## config.mk

```make
export PLATFORM = asap7
export DESIGN_NAME = vector_norm_sequencer
export DESIGN_NICKNAME = d
export VERILOG_FILES = /design/src/rtl/vector_norm_sequencer_pkg.sv /design/src/rtl/vector_norm_sequencer_isqrt.sv /design/src/rtl/vector_norm_sequencer.sv
export SDC_FILE = /design/constraint.sdc
export NUM_CORES = 1
export LEC_CHECK = 0
export BUFFER_PORTS_ARGS = -buffer_cell BUFx2_ASAP7_75t_R
export CORE_UTILIZATION = 55
export CORNER = TC
export CTS_CLUSTER_SIZE = 8
export DETAILED_ROUTE_END_ITERATION = 6
export PLACE_DENSITY = 0.85
export SYNTH_ARGS = -nofsm -noshare
export SYNTH_HDL_FRONTEND = slang
export SYNTH_SLANG_ARGS = --single-unit
```

## constraint.sdc

```tcl
# times in ps, capacitances in fF
create_clock -name clk -period 1370 [get_ports clk]
set_input_delay 205.5 -clock clk [delete_from_list [all_inputs] [get_ports clk]]
set_output_delay 205.5 -clock clk [all_outputs]
set_load 2 [all_outputs]
```

## src/rtl/vector_norm_sequencer_pkg.sv

```systemverilog
// -----------------------------------------------------------------------------
// GAM_package
// Shared definitions for the vector norm sequencer:
//   VECTOR_LEN    - number of elements per input vector
//   norm_state_t  - sequencer FSM states
//   DEFAULT_SUM_W - default sum-of-squares accumulator width
//   NORM_W        - root width for the default accumulator width
//   norm_width()  - root width for an arbitrary accumulator width
// -----------------------------------------------------------------------------
package GAM_package;

  localparam int VECTOR_LEN    = 4;
  localparam int DEFAULT_SUM_W = 32;
  localparam int NORM_W        = DEFAULT_SUM_W / 2;

  typedef enum logic [1:0] {
    IDLE,
    SQUARE,
    SQRT,
    DONE
  } norm_state_t;

  // floor(sqrt(x)) of a sum_w-bit value always fits in sum_w/2 bits.
  function automatic int norm_width(input int sum_w);
    return sum_w / 2;
  endfunction

endpackage

```

## src/rtl/vector_norm_sequencer_isqrt.sv

```systemverilog
// -----------------------------------------------------------------------------
// norm_isqrt_unit
// Iterative integer square root by summing odd numbers, one step per cycle.
// sq walks through the perfect squares 1, 4, 9, ... while delta walks through
// the odd numbers 3, 5, 7, ...; the first square exceeding the operand ends
// the loop and the root is (delta >> 1) - 1.
// Ports:
//   clk, rst   - clock, synchronous active-high reset
//   start_i    - load sq=1, delta=3 and begin iterating
//   operand_i  - value to root; must stay stable while busy_o is high
//   busy_o     - loop running
//   done_o     - high on the final (terminating) cycle of the loop
//   root_o     - floor(sqrt(operand_i)), held until the next completion
// -----------------------------------------------------------------------------
module norm_isqrt_unit #(
  parameter int SUM_W  = 32,
  parameter int NORM_W = SUM_W / 2
) (
  input  logic              clk,
  input  logic              rst,
  input  logic              start_i,
  input  logic [SUM_W-1:0]  operand_i,
  output logic              busy_o,
  output logic              done_o,
  output logic [NORM_W-1:0] root_o
);

  // Two extra bits each: the terminating square can reach 2^SUM_W and the
  // terminating odd number 2^(NORM_W+1)+1, and neither may wrap.
  localparam int SQ_W    = SUM_W + 2;
  localparam int DELTA_W = NORM_W + 2;

  logic               busy_q, busy_d;
  logic [SQ_W-1:0]    sq_q, sq_d;
  logic [DELTA_W-1:0] delta_q, delta_d;
  logic [NORM_W-1:0]  root_q, root_d;
  logic               fits;

  assign fits   = sq_q <= SQ_W'(operand_i);
  assign done_o = busy_q && !fits;
  assign busy_o = busy_q;
  assign root_o = root_q;

  always_ff @(posedge clk) begin
    if (rst) begin
      busy_q  <= 1'b0;
      sq_q    <= '0;
      delta_q <= '0;
      root_q  <= '0;
    end else begin
      busy_q  <= busy_d;
      sq_q    <= sq_d;
      delta_q <= delta_d;
      root_q  <= root_d;
    end
  end

  always_comb begin
    busy_d  = busy_q;
    sq_d    = sq_q;
    delta_d = delta_q;
    root_d  = root_q;
    if (start_i) begin
      sq_d    = SQ_W'(1);
      delta_d = DELTA_W'(3);
      busy_d  = 1'b1;
    end else if (busy_q) begin
      if (fits) begin
        sq_d    = sq_q + SQ_W'(delta_q);
        delta_d = delta_q + DELTA_W'(2);
      end else begin
        root_d = NORM_W'((delta_q >> 1) - DELTA_W'(1));
        busy_d = 1'b0;
      end
    end
  end

endmodule

```

## src/rtl/vector_norm_sequencer.sv

```systemverilog
// -----------------------------------------------------------------------------
// vector_norm_sequencer
// Computes floor(sqrt(sum of squares)) of one unsigned vector of VECTOR_LEN
// elements. One element is squared and accumulated per cycle, then the
// isqrt unit runs one iteration per cycle. Valid/ready on both sides, no
// input skid: a new vector is only taken in IDLE.
// Ports:
//   clk, rst            - clock, synchronous active-high reset
//   in_valid / in_ready - input handshake for vec_in
//   vec_in              - element i at vec_in[i*ELEM_W +: ELEM_W]
//   out_valid/out_ready - result handshake
//   sum_sq              - saturated sum of squares
//   norm_out            - floor(sqrt(sum_sq))
//   overflow            - accumulator saturated while summing this vector
// Result fields are only updated on entry to DONE and hold otherwise.
// -----------------------------------------------------------------------------
module vector_norm_sequencer
  import GAM_package::*;
#(
  parameter int ELEM_W = 8,
  parameter int SUM_W  = 32
) (
  input  logic                         clk,
  input  logic                         rst,
  input  logic                         in_valid,
  output logic                         in_ready,
  input  logic [VECTOR_LEN*ELEM_W-1:0] vec_in,
  output logic                         out_valid,
  input  logic                         out_ready,
  output logic [SUM_W-1:0]             sum_sq,
  output logic [SUM_W/2-1:0]           norm_out,
  output logic                         overflow
);

  localparam int RES_W = norm_width(SUM_W);
  localparam int IDX_W = (VECTOR_LEN > 1) ? $clog2(VECTOR_LEN) : 1;
  localparam logic [IDX_W-1:0] LAST_IDX = IDX_W'(VECTOR_LEN - 1);

  norm_state_t                  state_q, state_d;
  logic [VECTOR_LEN*ELEM_W-1:0] vec_q, vec_d;
  logic [SUM_W-1:0]             acc_q, acc_d;
  logic                         acc_ovf_q, acc_ovf_d;
  logic [IDX_W-1:0]             idx_q, idx_d;
  logic [SUM_W-1:0]             sum_sq_q, sum_sq_d;
  logic                         ovf_q, ovf_d;

  logic                         isq_start;
  logic                         isq_busy;
  logic                         isq_done;
  logic [RES_W-1:0]             isq_root;

  // Unpack the captured vector into elements.
  logic [ELEM_W-1:0] elem [VECTOR_LEN];
  for (genvar gi = 0; gi < VECTOR_LEN; gi++) begin : g_elem
    assign elem[gi] = vec_q[gi*ELEM_W +: ELEM_W];
  end

  logic [ELEM_W-1:0]   cur_elem;
  logic [2*ELEM_W-1:0] prod;
  logic [SUM_W:0]      acc_sum;

  assign cur_elem = elem[idx_q];
  assign prod     = {{ELEM_W{1'b0}}, cur_elem} * {{ELEM_W{1'b0}}, cur_elem};
  // One extra bit so the carry out of SUM_W is visible for saturation.
  assign acc_sum  = {1'b0, acc_q} + (SUM_W+1)'(prod);

  norm_isqrt_unit #(
    .SUM_W  (SUM_W),
    .NORM_W (RES_W)
  ) u_isqrt (
    .clk       (clk),
    .rst       (rst),
    .start_i   (isq_start),
    .operand_i (acc_q),
    .busy_o    (isq_busy),
    .done_o    (isq_done),
    .root_o    (isq_root)
  );

  always_ff @(posedge clk) begin
    if (rst) begin
      state_q   <= IDLE;
      vec_q     <= '0;
      acc_q     <= '0;
      acc_ovf_q <= 1'b0;
      idx_q     <= '0;
      sum_sq_q  <= '0;
      ovf_q     <= 1'b0;
    end else begin
      state_q   <= state_d;
      vec_q     <= vec_d;
      acc_q     <= acc_d;
      acc_ovf_q <= acc_ovf_d;
      idx_q     <= idx_d;
      sum_sq_q  <= sum_sq_d;
      ovf_q     <= ovf_d;
    end
  end

  always_comb begin
    state_d   = state_q;
    vec_d     = vec_q;
    acc_d     = acc_q;
    acc_ovf_d = acc_ovf_q;
    idx_d     = idx_q;
    sum_sq_d  = sum_sq_q;
    ovf_d     = ovf_q;
    in_ready  = 1'b0;
    out_valid = 1'b0;
    isq_start = 1'b0;
    unique case (state_q)
      IDLE: begin
        in_ready = 1'b1;
        if (in_valid) begin
          vec_d     = vec_in;
          acc_d     = '0;
          acc_ovf_d = 1'b0;
          idx_d     = '0;
          state_d   = SQUARE;
        end
      end
      SQUARE: begin
        if (acc_sum[SUM_W]) begin
          acc_d     = '1;
          acc_ovf_d = 1'b1;
        end else begin
          acc_d = acc_sum[SUM_W-1:0];
        end
        idx_d = idx_q + 1'b1;
        // The root loop is armed on the same edge that stores the final
        // sum, so its first comparison already sees the complete acc.
        if (idx_q == LAST_IDX) begin
          idx_d     = '0;
          isq_start = 1'b1;
          state_d   = SQRT;
        end
      end
      SQRT: begin
        if (isq_busy && isq_done) begin
          sum_sq_d = acc_q;
          ovf_d    = acc_ovf_q;
          state_d  = DONE;
        end
      end
      DONE: begin
        out_valid = 1'b1;
        if (out_ready) begin
          state_d = IDLE;
        end
      end
      default: state_d = IDLE;
    endcase
  end

  assign sum_sq   = sum_sq_q;
  assign norm_out = isq_root;
  assign overflow = ovf_q;

endmodule

```

# Yosys cells after proc, flatten, opt, wreduce, memory -nomap -nowiden
# Cells that the tools add are included.
# word_totals
inputBits	36
reg_bits	171
out_inout_bits	51
# op_classes
n_mul	1
eq_ne	9
reduce_logical	16
n_lt_le_gt_ge	2
add_sub_neg	5
bitwise_logic	3
n_mux	30
# ops
cell	n
32-bit two-way mux	2
32-bit case mux with 2 select lines	1
34-bit by 18-bit adder with 34-bit output	1
34-bit by 32-bit <= comparator with 1-bit output	1
32-bit by 16-bit adder with 33-bit output	1
18-bit by 2-bit adder with 18-bit output, second input constant	1
2-bit two-way mux	9
8-bit binary-select mux with 2-bit select	1
8-bit by 8-bit multiplier with 16-bit output	1
8-bit two-way mux	2
16-bit by 1-bit subtractor with 16-bit output, second input constant	1
1-bit two-way mux	12
2-bit != test, second input constant	5
2-bit AND reduction	5
2-bit case mux with 4 select lines	1
2-bit equality test, second input constant	3
3-bit AND reduction	2
2-bit nonzero test	3
2-bit case mux with 2 select lines	1
4-bit AND reduction	1
3-bit >= comparator, second input constant	1
2-bit inverter with 3-bit output	1
2-bit by 1-bit adder with 2-bit output, second input constant	1
2-bit by 1-bit equality test with 1-bit output, second input constant	1
other kinds (6)	8

# Logic depth before layout (Yosys ltp)
# Gate-level depths: netlist (run 1).
# logic_depth
ltp_word	8
depth_mapped	27
mapped_depth_nobuf	22

# Cells and area by module
# Synthesis (run 1) repeated with hierarchy kept, for this count alone.
# unflattened
hier_cells	1555
area_unflattened_um2	194.191
# by_module_without_submodules
module	instances	cells_each	area_per_inst_um2	seq_area_each_um2
vector_norm_sequencer	1	889	110.414	29.743
norm_isqrt_unit	1	666	83.777	20.120

# Worst setup path before layout (run 1)
# OpenSTA, ideal clock, no wires.
# synth_path
path_type	reg2reg
from	reg idx_q[0]
to	reg acc_q[25]
arrival_ps	868.3
path_slack_ps	481.7
stages_incl_launch_ff	28
cell_sequence	DFFHQNx1 > BUFx12f > BUFx12f > BUFx2 > NOR2x1 > AO21x1 > AO21x1 > BUFx2 > AND2x2 > XOR2x2 > XNOR2x2 > FAx1 > INVx1 > FAx1 > INVx1 > FAx1 > OR2x2 > OAI21x1 > OA21x2 > OA211x2 > OA21x2 > MAJx2 > OA21x2 > AO21x1 > BUFx2 > AO21x1 > AOI21x1 > OA31x2
# synth_via
elab_chain_cells	8
# synth_rtl
element	line_no	text
start: declaration	vector_norm_sequencer.sv:43	logic [IDX_W-1:0] idx_q, idx_d;
start signal: assignment	vector_norm_sequencer.sv:94	idx_q <= idx_d;
2-bit inverter with 3-bit output (not written as such)	vector_norm_sequencer.sv:62	assign cur_elem = elem[idx_q];
8-bit binary-select mux with 2-bit select	vector_norm_sequencer.sv:62	
8-bit two-way mux (not written as such) (2 in series)	vector_norm_sequencer.sv:62	
8-bit by 8-bit multiplier with 16-bit output	vector_norm_sequencer.sv:63	assign prod = {{ELEM_W{1'b0}}, cur_elem} * {{ELEM_W{1'b0}}, cur_elem};
32-bit by 16-bit adder with 33-bit output	vector_norm_sequencer.sv:65	assign acc_sum = {1'b0, acc_q} + (SUM_W+1)'(prod);
32-bit two-way mux	vector_norm_sequencer.sv:123	if (acc_sum[SUM_W]) begin
32-bit case mux with 2 select lines	vector_norm_sequencer.sv:111	unique case (state_q)
end signal: assignment	vector_norm_sequencer.sv:84	acc_q <= '0;
end signal: assignment	vector_norm_sequencer.sv:92	acc_q <= acc_d;
end: declaration	vector_norm_sequencer.sv:41	logic [SUM_W-1:0] acc_q, acc_d;
# No other way between the ends. The select of a mux whose other input is x is not followed.
# A chain may end at the register's enable or synchronous reset.

# Worst setup path after layout (run 1)
# layout_path
from	reg idx_q[0]
to	reg acc_q[29]
# The elaborated chain is that of the path after synthesis.

==> metrics.csv, run 1 <==
stage,metric,value,unit
outcome,status,"complete, but fails checks",
outcome,failing checks,max-slew violations,
critical_path,critical path's top delay family,compound AO/OA/AOI/OAI gates,
drt,total wire length,3660,um
critical_path,R2R setup slack,361,ps
critical_path,CP dominant cell by count,XNOR2x2,
die,# IOs,87,
die,initial core utilization,0.559,
die,Rows,67,
logic_synthesis,Mapped Cells,1478,
drt,TritonRoute pass-1 iters,4,
pwr,Design Power,0.483,mW
logic_synthesis,synthesis-stage register bit count,171,
cells_and_area,Layout Nets,1529,
timing,Tcrit/Tclk final,0.736,
grt,M3 GRT Util,0.219,
logic_synthesis,Synth Cell Area,185,um2
grt,M2 Resource Use GR,0.254,
grt,GR Overflow Total,0,
critical_path,Worst Path Arrival,1082,ps
grt,first-pass GRT wire length,5820,um
drt,Initial DRC Count,407,
timing,Max-slew headroom,-0.0271,
timing,worst slew pin tran,329,ps
hold_path,Hold Crit Depth,1,
timing,post-route setup TNS,0,ps
critical_path,r2r endpoint,acc_q[29],
grt,pin count of the biggest net entering global routing,112,
drt,DR vias,13100,
pwr,leakage power,187,nW
timing,Slew Limit Fails,20,
die,full die area,414,um2
critical_path,Crit path required time,1443,ps
critical_path,WS Path Type,flip-flop to flip-flop,
placed_design,PortBufs,86,
logic_synthesis,Avg Inst Size Synth,0.125,um2
grt,Total GRT Usage,0.107,
cells_and_area,diode count,0,
critical_path,Worst Path Buf+Inv,1,
pwr,worst vdd ir,1.08,mV
critical_path,crit path from,idx_q[0],
die,Die X,20.3,um
timing,RSZ-0062 raised after global routing,false,
timing,fmax,991,MHz
clock_tree,Worst-path clk slew,21,ps
critical_path,"Slowest-stage cell, CP",DFFHQNx1,
grt,grt M4 use,0.0285,
timing,Max Clock Skew,7.35,ps
critical_path,CP Launch Type,flip-flop,
clock_tree,CTS resizes,0,
grt,busiest grt layer,M2,
timing,"Setup violations, final",0,
logic_synthesis,Synth cell types,45,
timing,Final Hold Fails,0,
cells_and_area,P&R area growth vs syn,4.13,%
clock_tree,clock root buffer,BUFx4,
logic_synthesis,top_reg_cell synth,DFFHQNx1,
clock_tree,Setup Buffers After CTS,0,
logic_synthesis,top-area cell type share of the netlist area,0.269,
critical_path,cells along the critical path,INVx3 > AO211x2 > NAND2x1 > AND2x2 > XNOR2x2 > XNOR2x2 > FAx1 > XNOR2x2 > XNOR2x2 > FAx1 > XOR2x2 > OA21x2 > OA211x2 > OA21x2 > MAJx2 > OA21x2 > AO21x1 > AO21x1 > AOI21x1 > OA31x2,
drt,DR WL/cell,2.27,um
clock_tree,Skew-Pair Late Insertion Delay,90,ps
pwr,Cell Pwr Density,2500,nW/um2
logic_synthesis,YS warnings,1,
clock_tree,CTS tree,built,
clock_tree,"Hold-fix buffers, CTS",0,
timing,minimum clock period,1009,ps
logic_synthesis,Post-Syn Nets,1540,
hold_path,beginning of the worst hold path,u_isqrt.delta_q[0],
flow_run,Max Cap Violations,0,
logic_synthesis,cell with the most instances after synthesis,DFFHQNx1,
hold_path,hold-critical path endpoint,u_isqrt.delta_q[0],
clock_tree,H-tree levels,4,
hold_path,worst hold path class,flip-flop to flip-flop,
drt,vias per cell,8.14,
grt,vias in the first global route,11700,
die,Core Area,331,um2
cells_and_area,utilization after layout,0.582,
logic_synthesis,Yosys top cell by area,DFFHQNx1,
drt,Antenna Nets Post-Route,0,
clock_tree,CTS buffer count,17,
critical_path,Crit Path Max Fanout,32,
cells_and_area,# fillers,1584,
critical_path,"slowest stage delay, CP",156,ps
placed_design,Final Wtd Congestion,0.578,
clock_tree,CTS Sinks,171,
logic_synthesis,ys async rst share,0,
logic_synthesis,Synth top cells by count,"171 x DFFHQNx1, 166 x INVx1, 129 x NAND2x1",
critical_path,Worst R2R Path Depth,20,
cells_and_area,layout cell share with drive strength beyond 1,0.386,
logic_synthesis,post-synthesis sequential area ratio,0.269,
clock_tree,clock buffer depth,2,
critical_path,critical path endpoint category,flip-flop,
placed_design,dpl hpwl,2690,um
critical_path,reg-to-reg startpoint,idx_q[0],
drt,DRC errors left,0,
die,Die H,20.3,um
logic_synthesis,Synth area leaders,"DFFHQNx1 27%, OA211x2 7.4%, XNOR2x2 7.3%",
kinds of logic (layout without fill, tap and decap cells):
| logic type | after synthesis | in the layout | share of synthesized area |
|---|---|---|---|
| AO/OA/AOI/OAI | 409 | 409 | 0.270 |
| flip-flops | 171 | 171 | 0.269 |
| AND/OR/NAND/NOR | 427 | 427 | 0.209 |
| buffers and inverters | 289 | 291 | 0.0923 |
| adder cells (fa/ha/maj) | 59 | 59 | 0.0521 |
| XOR/XNOR | 123 | 123 | 0.107 |
layer usage:
| metal | up-vias | wire [um] |
|---|---|---|
| M1 | 5020 | - |
| M5 | 0 | 66 |
| M6 | 0 | 0 |
| M4 | 75 | 407 |
| M2 | 7187 | 1350 |
| M7 | - | 0 |
| M3 | 858 | 1830 |
placed cells by master (no fill, tap or decap), types with 56 or more instances in the layout:
master / count
OA211x2: 118
AND2x2: 56
AND3x1: 62
NAND2x1: 129
OR3x1: 57
XNOR2x2: 84
DFFHQNx1: 171
BUFx2: 86
INVx1: 165
AO21x1: 74
area by class of cell:
| class | instances | area [um2] | share of cell area |
|---|---|---|---|
| Clock buffer | 18 | 3.81 | 0.0197 |
| Clock inverter | 14 | 2.90 | 0.0150 |
| Inverter | 168 | 7.42 | 0.0385 |
| Multi-Input combinational cell | 1018 | 118 | 0.613 |
| Sequential cell | 171 | 49.9 | 0.259 |
| Tap cell | 134 | 3.91 | 0.0203 |
| Timing Repair Buffer | 91 | 6.71 | 0.0348 |
sequential cells by signal (all words and copies together) (netlist names):
name,count
idx_q,2
acc_ovf_q,1
state_q,2
u_isqrt.sq_q,34
u_isqrt.root_o,16
sum_sq,32
u_isqrt.delta_q,18
acc_q,32
vec_q,32
overflow,1
u_isqrt.busy_o,1
per-stage QoR:
stage | setup WS, ps | hold WS, ps | std cells | area, um2
CTS | 376 | 59.7 | 1614 | 193
global route | 334 | 62.8 | 1614 | 193
global placement | 396 | 58.2 | 1582 | 186
finish | 361 | 60.1 | 1614 | 193
floorplan | 482 | 56.0 | 1478 | 185
detailed placement | 375 | 59.3 | 1582 | 186
report_power, final:
| group | switching, mW | leakage (nW) | internal [mW] |
|---|---|---|---|
| Combinational | 0.0926 | 141 | 0.0881 |
| Clock | 0.0688 | 7.99 | 0.0662 |
| Sequential | 0.0101 | 37.7 | 0.157 |
worst register-to-register path, stage delays in order (launching register included):
cell	delay, ps
DFFHQNx1	156
INVx3	53
AO211x2	39
NAND2x1	57
AND2x2	47
XNOR2x2	41
XNOR2x2	31
FAx1	68
XNOR2x2	40
XNOR2x2	38
FAx1	80
XOR2x2	53
OA21x2	27
OA211x2	35
OA21x2	27
MAJx2	28
OA21x2	29
AO21x1	57
AO21x1	43
AOI21x1	14
OA31x2	31
worst max-delay path by stage:
stage / slack, ps / endpoint / cells past startpoint
after floorplan: 482 / acc_q[25] / 27
after global placement: 396 / acc_q[25] / 20
after CTS: 376 / acc_q[29] / 20
after detailed placement: 375 / acc_q[29] / 20
after global routing: 334 / acc_q[27] / 20
final: 361 / acc_q[29] / 20
No activity file was read; power rests on OpenSTA's default activity.
==> inputs of run 2 (changes only) <==
Settings changed: PLACE_DENSITY 0.85 to 0.88.
Clock period 1370 ps to 810 ps, I/O delays scaled along.
==> metrics.csv, run 2 (synthesized netlist as in run 1, its figures left out) <==
stage,metric,value,unit
timing,"Setup violations, final",6,
drt,M3 WL,2030,um
timing,Max-slew headroom,0.387,
hold_path,worst hold path class,flip-flop to flip-flop,
timing,RSZ-0062 raised after global routing,true,
clock_tree,clock root buffer,BUFx4,
critical_path,Crit path required time,882,ps
cells_and_area,Biggest register,u_isqrt.sq_q,
die,initial core utilization,0.559,
cells_and_area,most frequent cells in the layout,"171 x DFFHQNx1, 165 x INVx1, 124 x NAND2x1",
cells_and_area,Layout Nets,1585,
timing,minimum clock period,816,ps
clock_tree,CTS tree,built,
drt,Initial DRC Count,300,
cells_and_area,Register Area,49.9,um2
placed_design,dpl hpwl,2740,um
critical_path,CP Launch Type,flip-flop,
clock_tree,CTS buffer count,17,
flow_run,Max Cap Violations,0,
die,Core Area,331,um2
placed_design,Placed Cells,1609,
drt,DR vias,13400,
pwr,worst vdd ir,1.68,mV
drt,TritonRoute pass-1 iters,4,
timing,Tcrit/Tclk final,1.01,
placed_design,dpl ws,-26.3,ps
outcome,status,"complete, but fails checks",
drt,DR WL/cell,2.26,um
grt,GR Overflow Total,0,
die,full die area,414,um2
clock_tree,"Hold-fix buffers, CTS",0,
timing,fin worst setup slack,-5.63,ps
timing,Max Clock Skew,7.01,ps
cells_and_area,Final Non-Filler Cells,1670,
cells_and_area,layout cell share with drive strength beyond 1,0.413,
critical_path,WS Path Type,flip-flop to flip-flop,
die,Rows,67,
hold_path,beginning of the worst hold path,u_isqrt.delta_q[0],
clock_tree,Worst-path clk slew,18,ps
timing,Final Hold Fails,0,
cells_and_area,"most common cell after layout, fill and taps aside",DFFHQNx1,
placed_design,Final Wtd Congestion,0.593,
drt,Antenna Nets Post-Route,0,
die,Die H,20.3,um
grt,Total GRT Usage,0.107,
grt,first-pass GRT wire length,5810,um
timing,WHS,59.5,ps
drt,DRC errors left,0,
die,Die X,20.3,um
drt,vias per cell,8.04,
die,# IOs,87,
grt,vias in the first global route,12100,
grt,pin count of the biggest net entering global routing,71,
clock_tree,H-tree levels,4,
clock_tree,CTS Sinks,171,
cells_and_area,# fillers,1497,
critical_path,critical path endpoint category,flip-flop,
placed_design,PortBufs,86,
critical_path,reg-to-reg startpoint,idx_q[0],
critical_path,crit path from,idx_q[0],
pwr,leakage power,199,nW
cells_and_area,diode count,0,
clock_tree,Skew-Pair Late Insertion Delay,89,ps
drt,wire length on M4,360,um
cells_and_area,P&R area growth vs syn,7.33,%
timing,fmax,1230,MHz
drt,total wire length,3770,um
drt,M2 Wirelength,1300,um
clock_tree,clock buffer depth,2,
timing,worst slew pin tran,196,ps
timing,Slew Limit Fails,0,
outcome,failing checks,negative setup slack,
critical_path,Worst Path Arrival,888,ps
pwr,Cell Pwr Density,4380,nW/um2
cells_and_area,area occupied by multi-input gates,120,um2
critical_path,Crit Path Max Fanout,8,
cells_and_area,max reg flops,34,
run 2: cell types whose count changed in the layout (fill, tap and decap cells not counted), sizes merged:
cell,change
AND2,+2
AO21,+1
BUF,+58
CKINVDC,-4
INV,-1
run 2: report_power, final:
part / internal (mW) / total (mW) / switching [mW]
clock: 0.136 / 0.245 / 0.108
sequential: 0.266 / 0.280 / 0.0139
combinational: 0.176 / 0.346 / 0.169
total: 0.578 / 0.870 / 0.291
run 2: per-stage QoR:
stage / instance area [um2] / TNS, ps / power [mW] / util
detailed placement: 189 / -172 / 0.612 / 0.571
global route: 199 / -350 / 0.891 / 0.600
floorplan: 186 / -355 / 0.576 / -
finish: 199 / -9.29 / 0.870 / 0.600
CTS: 196 / 0 / 0.854 / 0.590
global placement: 189 / -66.3 / 0.607 / 0.571
run 2: layer usage:
layer	share of wire	track usage	vias up
M7	0	0	-
M6	0	0	0
M5	0.021	0.0186	0
M4	0.096	0.0241	93
M3	0.54	0.239	830
M2	0.34	0.232	7378
M1	-	-	5131
run 2: final cells by class:
cell class	instances	share of cell area
multi-input combinational	1021	0.602
sequential	171	0.251
timing repair buffer	144	0.0584
inverter	168	0.0373
clock buffer	23	0.0250
tap	134	0.0197
clock inverter	9	0.00704
run 2: timing repair:
action,in CTS,in global routing
pin swaps,3,30
setup endpoints to repair,9,33
cloned,0,5
gates resized for setup,0,15
setup buffers,2,22
run 2: final timing paths:
path,end,slack [ps],cells past startpoint
worst max-delay path,acc_q[26],-6,24
worst min-delay path,u_isqrt.delta_q[0],60,1
worst max register to register,acc_q[26],-6,24
worst min register to register,u_isqrt.delta_q[0],60,1
run 2: critical path, cell delays in order, from the launching register on:
cell	delay (ps)
DFFHQNx1	66
BUFx10	33
NAND2x1	10
OA211x2	42
OR2x6	33
AND2x4	20
XNOR2x2	32
BUFx3	22
AO32x1	34
FAx1	41
BUFx3	27
AO21x1	16
AND3x1	26
NOR2x1	17
FAx1	71
OR2x2	36
MAJx2	33
AND2x4	23
AOI22x1	14
OA21x2	28
AOI211x1	26
OR3x1	41
NAND2x1	28
AND5x1	47
OA31x2	27
